===== config.mk =====
export PLATFORM = asap7
export DESIGN_NAME = router_pkt_ingress
export DESIGN_NICKNAME = d
export VERILOG_FILES = /design/src/rtl/router_pkt_ingress.sv
export SDC_FILE = /design/constraint.sdc
export NUM_CORES = 1
export LEC_CHECK = 0
export BUFFER_PORTS_ARGS = -buffer_cell BUFx2_ASAP7_75t_R
export CAP_MARGIN = 30
export CORE_UTILIZATION = 30
export CORNER = WC
export CTS_CLUSTER_DIAMETER = 15
export DETAILED_ROUTE_END_ITERATION = 16
export MAX_ROUTING_LAYER = M5
export PLACE_DENSITY_LB_ADDON = 0.08
export SLEW_MARGIN = 25
export SYNTH_ARGS = -nofsm -noshare
export SYNTH_HDL_FRONTEND = slang
export SYNTH_SLANG_ARGS = --single-unit

===== constraint.sdc =====
# times in ps, capacitances in fF
create_clock -name clk -period 480 [get_ports clk]
set_input_delay 48 -clock clk [delete_from_list [all_inputs] [get_ports clk]]
set_output_delay 48 -clock clk [all_outputs]
set_load 5 [all_outputs]

===== src/rtl/router_pkt_ingress.sv =====
// Write-side controller for the router's per-destination output FIFOs: header decode,
// byte steering, parity check and source backpressure. Optional counters: ROUTER_PKT_COUNT_EN.
module router_pkt_ingress #(
   parameter int NUM_DEST = 3,
   parameter int CNT_W    = 16
) (
   input  logic                clk,
   input  logic                resetn,
   input  logic                pkt_valid,
   input  logic [7:0]          data_in,
   input  logic [NUM_DEST-1:0] fifo_full,
   input  logic [NUM_DEST-1:0] fifo_empty,
   input  logic [NUM_DEST-1:0] soft_reset,
   output logic                busy,
   output logic [NUM_DEST-1:0] write_enb,
   output logic                lfd_state,
   output logic [7:0]          data_out,
   output logic                parity_done,
   output logic                err
`ifdef ROUTER_PKT_COUNT_EN
   ,
   output logic [CNT_W-1:0]    pkt_count,
   output logic [7:0]          err_count
`endif
);

   localparam logic [2:0] S_IDLE         = 3'd0;
   localparam logic [2:0] S_LOAD_DATA    = 3'd1;
   localparam logic [2:0] S_LOAD_PARITY  = 3'd2;
   localparam logic [2:0] S_CHECK_PARITY = 3'd3;
   localparam logic [2:0] S_DROP         = 3'd4;

   logic [2:0] state_q, state_d;
   logic [1:0] dest_q, dest_d;
   // One bit wider than the length field: an invalid header with L=63 owes 64 bytes.
   logic [6:0] rem_q, rem_d;
   logic [7:0] par_q, par_d;
   logic       err_q, err_d;
   logic       pdone_q, pdone_d;

   logic [1:0] hdr_addr;
   logic [5:0] hdr_len;
   logic       hdr_valid;
   logic       busy_c, acc, wr, lfd_c;
   logic [1:0] wr_dest;

   assign hdr_addr  = data_in[1:0];
   assign hdr_len   = data_in[7:2];
   assign hdr_valid = int'(hdr_addr) < NUM_DEST;

   // NOTE: every signal driven here gets a default first, so no path can infer a latch.
   always_comb begin
      state_d = state_q;
      dest_d  = dest_q;
      rem_d   = rem_q;
      par_d   = par_q;
      err_d   = err_q;
      pdone_d = 1'b0;
      busy_c  = 1'b0;
      acc     = 1'b0;
      wr      = 1'b0;
      lfd_c   = 1'b0;
      wr_dest = dest_q;
      case (state_q)
         S_IDLE: begin
            if (hdr_valid) begin
               busy_c = pkt_valid & ~fifo_empty[hdr_addr];
               acc    = pkt_valid & ~busy_c;
               if (acc) begin
                  wr      = 1'b1;
                  lfd_c   = 1'b1;
                  wr_dest = hdr_addr;
                  dest_d  = hdr_addr;
                  rem_d   = {1'b0, hdr_len};
                  par_d   = data_in;
                  err_d   = 1'b0;
                  state_d = (hdr_len != 6'd0) ? S_LOAD_DATA : S_LOAD_PARITY;
               end
            end else if (pkt_valid) begin
               rem_d   = {1'b0, hdr_len} + 7'd1;
               state_d = S_DROP;
            end
         end
         S_LOAD_DATA: begin
            busy_c = fifo_full[dest_q];
            acc    = pkt_valid & ~busy_c;
            if (soft_reset[dest_q]) begin
               // A byte taken in the flush cycle is discarded and no longer owed.
               rem_d   = acc ? rem_q : rem_q + 7'd1;
               state_d = S_DROP;
            end else if (acc) begin
               wr    = 1'b1;
               par_d = par_q ^ data_in;
               rem_d = rem_q - 7'd1;
               if (rem_q == 7'd1) state_d = S_LOAD_PARITY;
            end
         end
         S_LOAD_PARITY: begin
            busy_c = fifo_full[dest_q];
            acc    = pkt_valid & ~busy_c;
            if (soft_reset[dest_q]) begin
               rem_d   = acc ? 7'd0 : 7'd1;
               state_d = acc ? S_IDLE : S_DROP;
            end else if (acc) begin
               wr      = 1'b1;
               par_d   = par_q ^ data_in;
               pdone_d = 1'b1;
               state_d = S_CHECK_PARITY;
            end
         end
         S_CHECK_PARITY: begin
            busy_c  = 1'b1;
            err_d   = |par_q;
            state_d = S_IDLE;
         end
         S_DROP: begin
            if (pkt_valid) begin
               rem_d = rem_q - 7'd1;
               if (rem_q <= 7'd1) state_d = S_IDLE;
            end
         end
         default: state_d = S_IDLE;
      endcase
   end

   // NOTE: sequential state uses non-blocking assignments so every register samples pre-edge values.
   always_ff @(posedge clk) begin
      if (!resetn) begin
         state_q <= S_IDLE;
         dest_q  <= 2'd0;
         rem_q   <= 7'd0;
         par_q   <= 8'h00;
         err_q   <= 1'b0;
         pdone_q <= 1'b0;
      end else begin
         state_q <= state_d;
         dest_q  <= dest_d;
         rem_q   <= rem_d;
         par_q   <= par_d;
         err_q   <= err_d;
         pdone_q <= pdone_d;
      end
   end

   assign busy        = resetn & busy_c;
   assign write_enb   = (resetn && wr) ? (NUM_DEST'(1) << wr_dest) : '0;
   assign lfd_state   = resetn & lfd_c;
   assign data_out    = (resetn && wr) ? data_in : 8'h00;
   assign parity_done = resetn & pdone_q;
   assign err         = resetn & err_q;

`ifdef ROUTER_PKT_COUNT_EN
   logic [CNT_W-1:0] pkt_cnt_q;
   logic [7:0]       err_cnt_q;

   // pdone_q marks the CHECK_PARITY cycle, where par_q holds the residual XOR.
   always_ff @(posedge clk) begin
      if (!resetn) begin
         pkt_cnt_q <= '0;
         err_cnt_q <= 8'h00;
      end else if (pdone_q) begin
         pkt_cnt_q <= pkt_cnt_q + 1'b1;
         if ((|par_q) && (err_cnt_q != 8'hFF)) err_cnt_q <= err_cnt_q + 8'h01;
      end
   end

   assign pkt_count = resetn ? pkt_cnt_q : '0;
   assign err_count = resetn ? err_cnt_q : 8'h00;
`endif

endmodule


==> results of run 1 <==
## flip-flops by register name (all words and copies together), names as in the netlist
signal / flops
dest_q: 2
par_q: 8
rem_q: 7
pdone_q: 1
err_q: 1
state_q: 3
## what timing repair did
item,CTS,global route
setup buffers,16,3
setup endpoints to repair,15,31
hold buffers,0,0
pin swaps,7,10
gates resized for setup,43,3
## power by group through the flow
| stage | logic (uW) | registers (uW) | clock network (uW) |
|---|---|---|---|
| after floorplan | 223 | 74.9 | 0 |
| after global placement | 242 | 80.2 | 0 |
| after detailed placement | 240 | 79.8 | 0 |
| after CTS | 264 | 77.0 | 22.2 |
| after global routing | 278 | 78.3 | 23.6 |
| final | 264 | 76.9 | 21.5 |
## cell usage after synthesis, drive strengths merged
master	count	area share, %
XNOR2	4	2.1
AOI21	2	0.73
XOR2	7	3.5
OR3	6	1.6
AND5	1	0.37
OAI21	6	2.2
AO32	5	1.8
AND2	24	6.6
DFFHQN	22	20
OA211	18	6.6
AOI211	11	6.0
AO21	19	5.3
NOR2	3	0.82
AO22	1	0.41
BUF	31	9.9
NAND2	20	5.5
AO221	9	4.1
AND3	32	9.0
OA21	11	3.5
AOI22	2	0.92
OR4	2	0.64
OR5	1	0.37
AO211	2	1.5
OR2	7	2.2
INV	23	3.2
AND4	3	0.96
## critical path, cell delays in order (launching register included)
cell and delay [ps]:
DFFHQNx1 120, AND2x2 49, AO21x1 43, AOI21x1 24
AND3x2 48, OR2x6 36, BUFx6f 27, AND3x1 36
BUFx3 36
## logic make-up after synthesis
| kind of cell | Yosys count | share of synthesized area, % |
|---|---|---|
| flip-flops | 22 | 20.15 |
| AND/OR/NAND/NOR | 99 | 28.07 |
| buffers and inverters | 54 | 13.05 |
| XOR/XNOR | 11 | 5.586 |
| AO/OA/AOI/OAI | 86 | 33.15 |
## final timing paths
check | startpoint | to | slack [ps]
setup / recovery | dest_q[0]$_SDFF_PN0_ | data_out[6] | -65
hold / removal | pkt_valid | pdone_q$_SDFF_PN0_ | 21
setup reg to reg | dest_q[0]$_SDFF_PN0_ | rem_q[3]$_SDFFE_PN0P_ | -43
hold reg to reg | par_q[2]$_SDFFE_PN0P_ | par_q[2]$_SDFFE_PN0P_ | 116
## per-stage QoR
stage | instances | setup TNS [ps] | utilization (%) | hold slack (ps)
after floorplan | 272 | -29.75 | - | 74.20
after global placement | 382 | 0 | 35.56 | 114.5
after detailed placement | 382 | 0 | 35.56 | 116.7
after CTS | 402 | -927.4 | 38.18 | 20.58
after global routing | 404 | -1463 | 38.31 | 19.68
final | 404 | -919.1 | 38.31 | 20.79
## cell type report
type / count / area, um2 / share of cell area, %
multi-input cells: 196 / 21.83 / 55.59
well taps: 74 / 2.158 / 5.496
flip-flops and latches: 22 / 6.415 / 16.34
repair buffers: 85 / 7.523 / 19.16
inverters: 23 / 1.050 / 2.674
clock buffers: 3 / 0.2187 / 0.5570
clock inverters: 1 / 0.07290 / 0.1857
## per-layer routing
| metal | routed length [um] | GRT usage (%) | up-vias |
|---|---|---|---|
| M6 | 0 | - | 0 |
| M4 | 30 | 1.117 | 20 |
| M3 | 363 | 12.24 | 92 |
| M5 | 15 | 1.237 | 0 |
| M2 | 328 | 14.53 | 1420 |
| M7 | 0 | - | - |
| M1 | - | - | 1078 |
==> impl_metrics.py, run 1 <==
metrics = {
    "route": {
        "drc": 0,
        "viasPerCell": 6.460,
        "drtAntennaViolNets": 0,
        "avgRoutedWirePerCell_um": 1.824,
        "wl_um": 737,
        "dr.first_iter.drc_count": 48,
        "dr.pass1.iters": 3,
        "vias": 2610,
    },
    "cells_and_area": {
        "mostFrequentLayoutCell": "BUFx2",
        "antenna-diode-count": 0,
        "drive_gt1_share_pct": 51.82,
        "final_cell_area_um2": 39.26,
        "fillCellCount": 553,
        "final_cell_mix": "BUFx2 (53), AND3x1 (26), BUFx3 (23)",
        "fin_nets": 351,
        "area_delta_synth_final_pct": 23.30,
    },
    "sta": {
        "setup_viol": 23,
        "fmax_ghz": 1.836,
        "min_period_over_period_pct": 113.5,
        "drv_slew": 0,
        "fin_ws_ps": -64.79,
        "finalHoldViolations": 0,
        "tightestPinTransition_ps": 112.8,
        "rsz0062_at_grt": "true",
        "skew_ps": 9.865,
        "relSlewSlack_pct": 64.76,
        "period_minus_slack_ps": 544.8,
    },
    "place": {
        "io_buffers": 34,
        "pre_cts_ws_ps": 3.069,
        "placed_area_um2": 36.45,
        "dp_hpwl_um": 577.6,
        "gp_congestion": 0.5327,
    },
    "synth": {
        "ys_seq_elements": 22,
        "synth_area_um2": 31.84,
        "syn_area_per_cell_um2": 0.1171,
        "yosysWarnings": 1,
        "netlist_instances": 272,
        "ys_types": 34,
        "ys_seq_area_share_pct": 20.15,
        "synth_nets": 292,
    },
    "grt": {
        "overflow": 0,
        "grt_max_degree": 21,
        "grt_first_pass_wirelength_um": 1190,
        "track_usage_pct": 7.857,
        "grt_pass1_vias": 2478,
    },
    "setup_path": {
        "critical_path_required_ps": 432,
        "setup.worst_path.class": "flop to output port",
        "reg2regPathDepth": 11,
        "critPathLaunchType": "flop",
        "cp.arrival_ps": 497,
        "cp-end-kind": "output port",
        "crit_fanout": 7,
    },
    "pwr": {
        "ir_worst_vdd_mv": 2.638,
        "swShare_pct": 40.87,
        "power.internal_uw": 214.0,
        "p_seq_share_pct": 21.2,
        "cellPowerDensity_nw_per_um2": 9240,
        "p_sw_uw": 148.3,
        "static-leakage-power_uw": 0.5511,
        "p_total_uw": 362.8,
        "comb_power_share_pct": 72.9,
        "p_clk_share_pct": 5.9,
    },
    "clock_tree": {
        "clkLatencyLatePin_ps": 78,
        "cts_max_path_buffers": 2,
        "cts_root_buf": "BUFx2",
        "cts_tree": "done",
        "cts-buffers-inserted": 3,
        "htree_levels": 1,
        "cts.sink_count": 22,
        "cts.clk_slew.worst_paths_ps": 75,
    },
    "status": {
        "outcome": "complete, but fails checks",
        "violations": "negative setup slack",
    },
    "floorplan": {
        "rows": 37,
        "fp.dieH_um": 12.30,
        "ios": 35,
        "dieArea_um2": 151.3,
        "initial_core_util_pct": 31.07,
        "die_x_um": 12.30,
        "core_um2": 102.5,
    },
    "worst_hold_path": {
        "hold_path_depth": 4,
        "hold_path.class": "input port to flop",
    },
    "run": {
        "drv_cap": 0,
    },
}
Power figures use the tool's default switching activity.
==> run 2: changes to the inputs <==
Settings changed: CAP_MARGIN 30 to 25, CORE_UTILIZATION 30 to 53.
==> impl_metrics.py, run 2 (synthesis gave the netlist of run 1 again) <==
metrics = {
    "status": {
        "outcome": "complete, but fails checks",
        "violations": "negative setup slack",
    },
    "route": {
        "dr.first_iter.drc_count": 53,
        "drc": 0,
        "wl_m4_um": 43,
        "dr.pass1.iters": 4,
        "avgRoutedWirePerCell_um": 1.769,
        "drt-m2-wl_um": 257,
        "wl_um": 681,
        "m3_length_um": 352,
        "vias": 2654,
        "viasPerCell": 6.894,
        "drtAntennaViolNets": 0,
    },
    "cells_and_area": {
        "regMostFlops": "par_q",
        "mostFrequentLayoutCell": "BUFx2",
        "reg_top3": "par_q x8, rem_q x7, state_q x3",
        "final_cells": 385,
        "fin_nets": 350,
        "final_cell_mix": "BUFx2 (53), AND3x1 (26), INVx1 (22), AND2x2 (22), DFFHQNx1 (22)",
        "largest_reg_flops": 8,
        "antenna-diode-count": 0,
        "area_delta_synth_final_pct": 22.11,
        "drive_gt1_share_pct": 52.28,
    },
    "clock_tree": {
        "cts.sink_count": 22,
        "htree_levels": 1,
        "cts-buffers-inserted": 3,
        "cts_tree": "done",
        "cts_hold_buf": 0,
        "cts_root_buf": "BUFx2",
        "clkLatencyLatePin_ps": 76,
        "cts_max_path_buffers": 2,
        "cts.clk_slew.worst_paths_ps": 67,
    },
    "sta": {
        "setup_viol": 22,
        "drv_slew": 0,
        "finalHoldViolations": 0,
        "skew_ps": 7.691,
        "min_period_over_period_pct": 113.0,
        "fin_ws_ps": -62.31,
        "fmax_ghz": 1.844,
        "relSlewSlack_pct": 50.59,
        "rsz0062_at_grt": "true",
        "period_minus_slack_ps": 542.3,
        "tightestPinTransition_ps": 158.1,
    },
    "pwr": {
        "cellPowerDensity_nw_per_um2": 9507,
        "static-leakage-power_uw": 0.5456,
        "ir_worst_vdd_mv": 2.486,
    },
    "setup_path": {
        "critPathSlowestCell": "DFFHQNx1",
        "setup.worst_path.class": "flop to output port",
        "cp.arrival_ps": 494,
        "cpMostUsedCell": "AND3x1",
        "critical_path_required_ps": 432,
        "crit_fanout": 7,
        "critPathLaunchType": "flop",
        "cp-end-kind": "output port",
        "slowest_delay_ps": 116,
        "path_cells": "AND2x4 -> AO21x2 -> AOI211x1 -> AND3x1 -> OR2x6 -> BUFx6f -> AND3x1 -> BUFx3",
    },
    "grt": {
        "overflow": 0,
        "track_usage_pct": 11.26,
        "grt_max_degree": 30,
        "grt_first_pass_wirelength_um": 1106,
        "grt_pass1_vias": 2479,
    },
    "floorplan": {
        "dieArea_um2": 95.08,
        "die_x_um": 9.751,
        "rows": 28,
        "initial_core_util_pct": 54.55,
        "ios": 35,
        "core_um2": 58.38,
        "fp.dieH_um": 9.751,
    },
    "place": {
        "io_buffers": 34,
        "gp_congestion": 0.5716,
        "dp_hpwl_um": 507.2,
        "dp_cells": 366,
        "pre_cts_ws_ps": 6.658,
    },
    "run": {
        "drv_cap": 0,
    },
    "worst_hold_path": {
        "hold_path.class": "input port to flop",
    },
}
-- run 2: changes by cell type in the layout (fill, tap and decap cells not counted), sizes merged --
cell	previous run	this run
BUF	88	87
-- run 2: layer usage --
metal	up-vias	global-route usage (%)	part of all wire [%]
M3	139	18.22	52
M6	0	-	0
M7	-	-	0
M2	1408	18.94	38
M5	0	3.078	4.0
M4	31	1.476	6.3
M1	1076	-	-
-- run 2: critical path, delay by kind of cell, from the launching register on --
family,cells,cell delay [ps]
simple gates,4,167
flops,1,116
buf+inv,2,64
compound gates,2,71
-- run 2: final timing paths --
path | startpoint | end | cells after the start | slack, ps
setup reg to reg | dest_q[0]$_SDFF_PN0_ | state_q[0]$_SDFFE_PN0P_ | 10 | -20
setup / recovery | dest_q[0]$_SDFF_PN0_ | data_out[4] | 8 | -62
hold reg to reg | par_q[0]$_SDFFE_PN0P_ | par_q[0]$_SDFFE_PN0P_ | 2 | 115
hold / removal | data_in[6] | par_q[6]$_SDFFE_PN0P_ | 3 | 31
-- run 2: final cells by class --
class | instances | area, um2
Tap cell | 56 | 1.633
Timing Repair Buffer | 84 | 7.407
Multi-Input combinational cell | 196 | 22.10
Fill cell | 365 | 19.49
Clock buffer | 3 | 0.2187
Sequential cell | 22 | 6.415
Clock inverter | 1 | 0.07290
Inverter | 23 | 1.035
-- run 2: power by group --
part	switching [uW]	total, uW	internal, uW
logic	124	273	149
registers	12.0	76.2	64.2
clock network	14.7	20.5	5.84
-- run 2: repair_timing --
item	CTS	global route
setup endpoints to repair	13	25
setup buffers	11	5
pin swaps	6	11
resized for setup	35	11
-- run 2: through the flow --
step                hold WS, ps  power, uW  instance area, um2  TNS, ps  utilization [%]
floorplan                 74.20      297.6               32.38   -29.75                -
global placement          115.0      320.6               36.22        0            62.04
detailed placement        115.0      321.5               36.22        0            62.04
CTS                       25.38      355.0               38.13   -789.7            65.31
global route              28.54      382.8               38.88    -1111            66.61
finish                    30.77      369.7               38.88   -787.3            66.61
==> run 3: changes to the inputs <==
Settings changed: BUFFER_PORTS_ARGS -buffer_cell BUFx2_ASAP7_75t_R to unset, CAP_MARGIN 25 to unset, CORE_UTILIZATION 53 to 58, DONT_BUFFER_PORTS set to 1.
==> impl_metrics.py, run 3 (synthesis gave the netlist of run 1 again) <==
metrics = {
    "route": {
        "viasPerCell": 7.255,
        "wl_m4_um": 66,
        "dr.pass1.iters": 4,
        "wl_um": 679,
        "drtAntennaViolNets": 0,
        "avgRoutedWirePerCell_um": 1.968,
        "vias": 2503,
        "drt-m2-wl_um": 245,
        "dr.first_iter.drc_count": 51,
        "drc": 0,
        "m3_length_um": 337,
    },
    "floorplan": {
        "core_um2": 53.54,
        "initial_core_util_pct": 59.48,
        "fp.dieH_um": 9.409,
        "ios": 35,
        "rows": 27,
        "dieArea_um2": 88.53,
        "die_x_um": 9.409,
    },
    "clock_tree": {
        "htree_levels": 1,
        "cts.clk_slew.worst_paths_ps": 70,
        "cts-buffers-inserted": 3,
        "cts_root_buf": "BUFx2",
        "cts_tree": "done",
        "cts_max_path_buffers": 2,
        "clkLatencyLatePin_ps": 76,
        "cts.sink_count": 22,
        "cts_hold_buf": 8,
    },
    "cells_and_area": {
        "largest_reg_flops": 8,
        "final_cell_mix": "BUFx2 (33), INVx1 (23), DFFHQNx1 (22)",
        "drive_gt1_share_pct": 47.77,
        "mostFrequentLayoutCell": "BUFx2",
        "regMostFlops": "par_q",
        "antenna-diode-count": 0,
        "final_cell_area_um2": 35.97,
        "final_util_pct": 67.18,
        "area_delta_synth_final_pct": 12.96,
        "reg_top3": "par_q x8, rem_q x7, state_q x3",
        "fin_nets": 312,
    },
    "sta": {
        "setup_viol": 30,
        "min_period_over_period_pct": 108.0,
        "skew_ps": 7.676,
        "relSlewSlack_pct": 68.96,
        "period_minus_slack_ps": 518.2,
        "fmax_ghz": 1.930,
        "tightestPinTransition_ps": 99.32,
        "rsz0062_at_grt": "true",
        "drv_slew": 0,
        "fin_ws_ps": -38.16,
        "finalHoldViolations": 18,
        "holdWs_ps": -42.14,
    },
    "setup_path": {
        "critPathLaunchType": "flop",
        "crit_fanout": 5,
        "cp-end-kind": "output port",
        "cp.arrival_ps": 470,
        "setup.worst_path.class": "flop to output port",
        "critical_path_required_ps": 432,
    },
    "grt": {
        "grt_pass1_vias": 2361,
        "overflow": 0,
        "track_usage_pct": 11.74,
        "grt_first_pass_wirelength_um": 1031,
        "grt_max_degree": 38,
    },
    "pwr": {
        "static-leakage-power_uw": 0.4816,
        "cellPowerDensity_nw_per_um2": 9650,
        "ir_worst_vdd_mv": 2.856,
    },
    "run": {
        "drv_cap": 0,
    },
    "status": {
        "outcome": "complete, but fails checks",
        "violations": "negative hold slack, negative setup slack",
    },
    "place": {
        "placed_area_um2": 31.89,
        "io_buffers": 0,
        "gp_congestion": 0.6075,
        "dp_hpwl_um": 449.9,
    },
    "worst_hold_path": {
        "hold_path.class": "input port to flop",
    },
}
## run 3: worst max-delay path: stages, from the launching register on
cell	delay, ps
DFFHQNx1	112
AND2x4	41
AO21x2	40
AOI211x1	28
AND3x2	57
OR2x6	38
AND2x4	31
AND3x4	45
## run 3: cell type report
class / count / area, um2
Clock inverter: 1 / 0.07290
Sequential cell: 22 / 6.415
Timing Repair Buffer: 44 / 3.820
Tap cell: 54 / 1.575
Multi-Input combinational cell: 198 / 22.86
Fill cell: 329 / 17.57
Inverter: 23 / 1.006
Clock buffer: 3 / 0.2187
## run 3: report_power, final
| group | internal, uW | switching, uW | total (uW) |
|---|---|---|---|
| Combinational | 132 | 118 | 250 |
| Clock | 5.85 | 15.2 | 21.1 |
| Sequential | 64.2 | 11.9 | 76.2 |
## run 3: timing repair
action | CTS | global route
endpoints found under the hold margin | 22 | 18
setup endpoints to repair | 12 | 29
gates cloned | 1 | 2
resized for setup | 20 | 12
pin swaps | 7 | 9
setup buffers | 10 | 11
## run 3: per-stage QoR
stage          worst slack, ps  power, uW  setup TNS (ps)  std cells
5_1_grt                 -51.63      358.1          -874.6        345
3_5_place_dp             11.61      291.5               0        309
3_3_place_gp             14.40      291.4               0        309
6_report                -38.16      347.1          -492.5        345
2_1_floorplan           -8.705      297.6          -29.75        272
4_1_cts                 -39.88      327.8          -402.3        332
## run 3: layer usage
layer,share of wire [%],up-vias,track usage (%)
M1,-,1003,-
M2,36,1302,20.23
M5,4.3,0,3.359
M6,0,0,-
M4,9.7,35,2.096
M3,50,163,18.04
M7,0,-,-
## run 3: final timing paths
| kind | cells after the start | to | slack, ps | start |
|---|---|---|---|---|
| setup / recovery | 7 | write_enb[1] | -38 | dest_q[0]$_SDFF_PN0_ |
| hold / removal | 1 | rem_q[4]$_SDFFE_PN0P_ | -42 | resetn |
| setup reg to reg | 10 | rem_q[4]$_SDFFE_PN0P_ | -19 | state_q[2]$_SDFFE_PN0P_ |
| hold reg to reg | 2 | par_q[1]$_SDFFE_PN0P_ | 115 | par_q[1]$_SDFFE_PN0P_ |
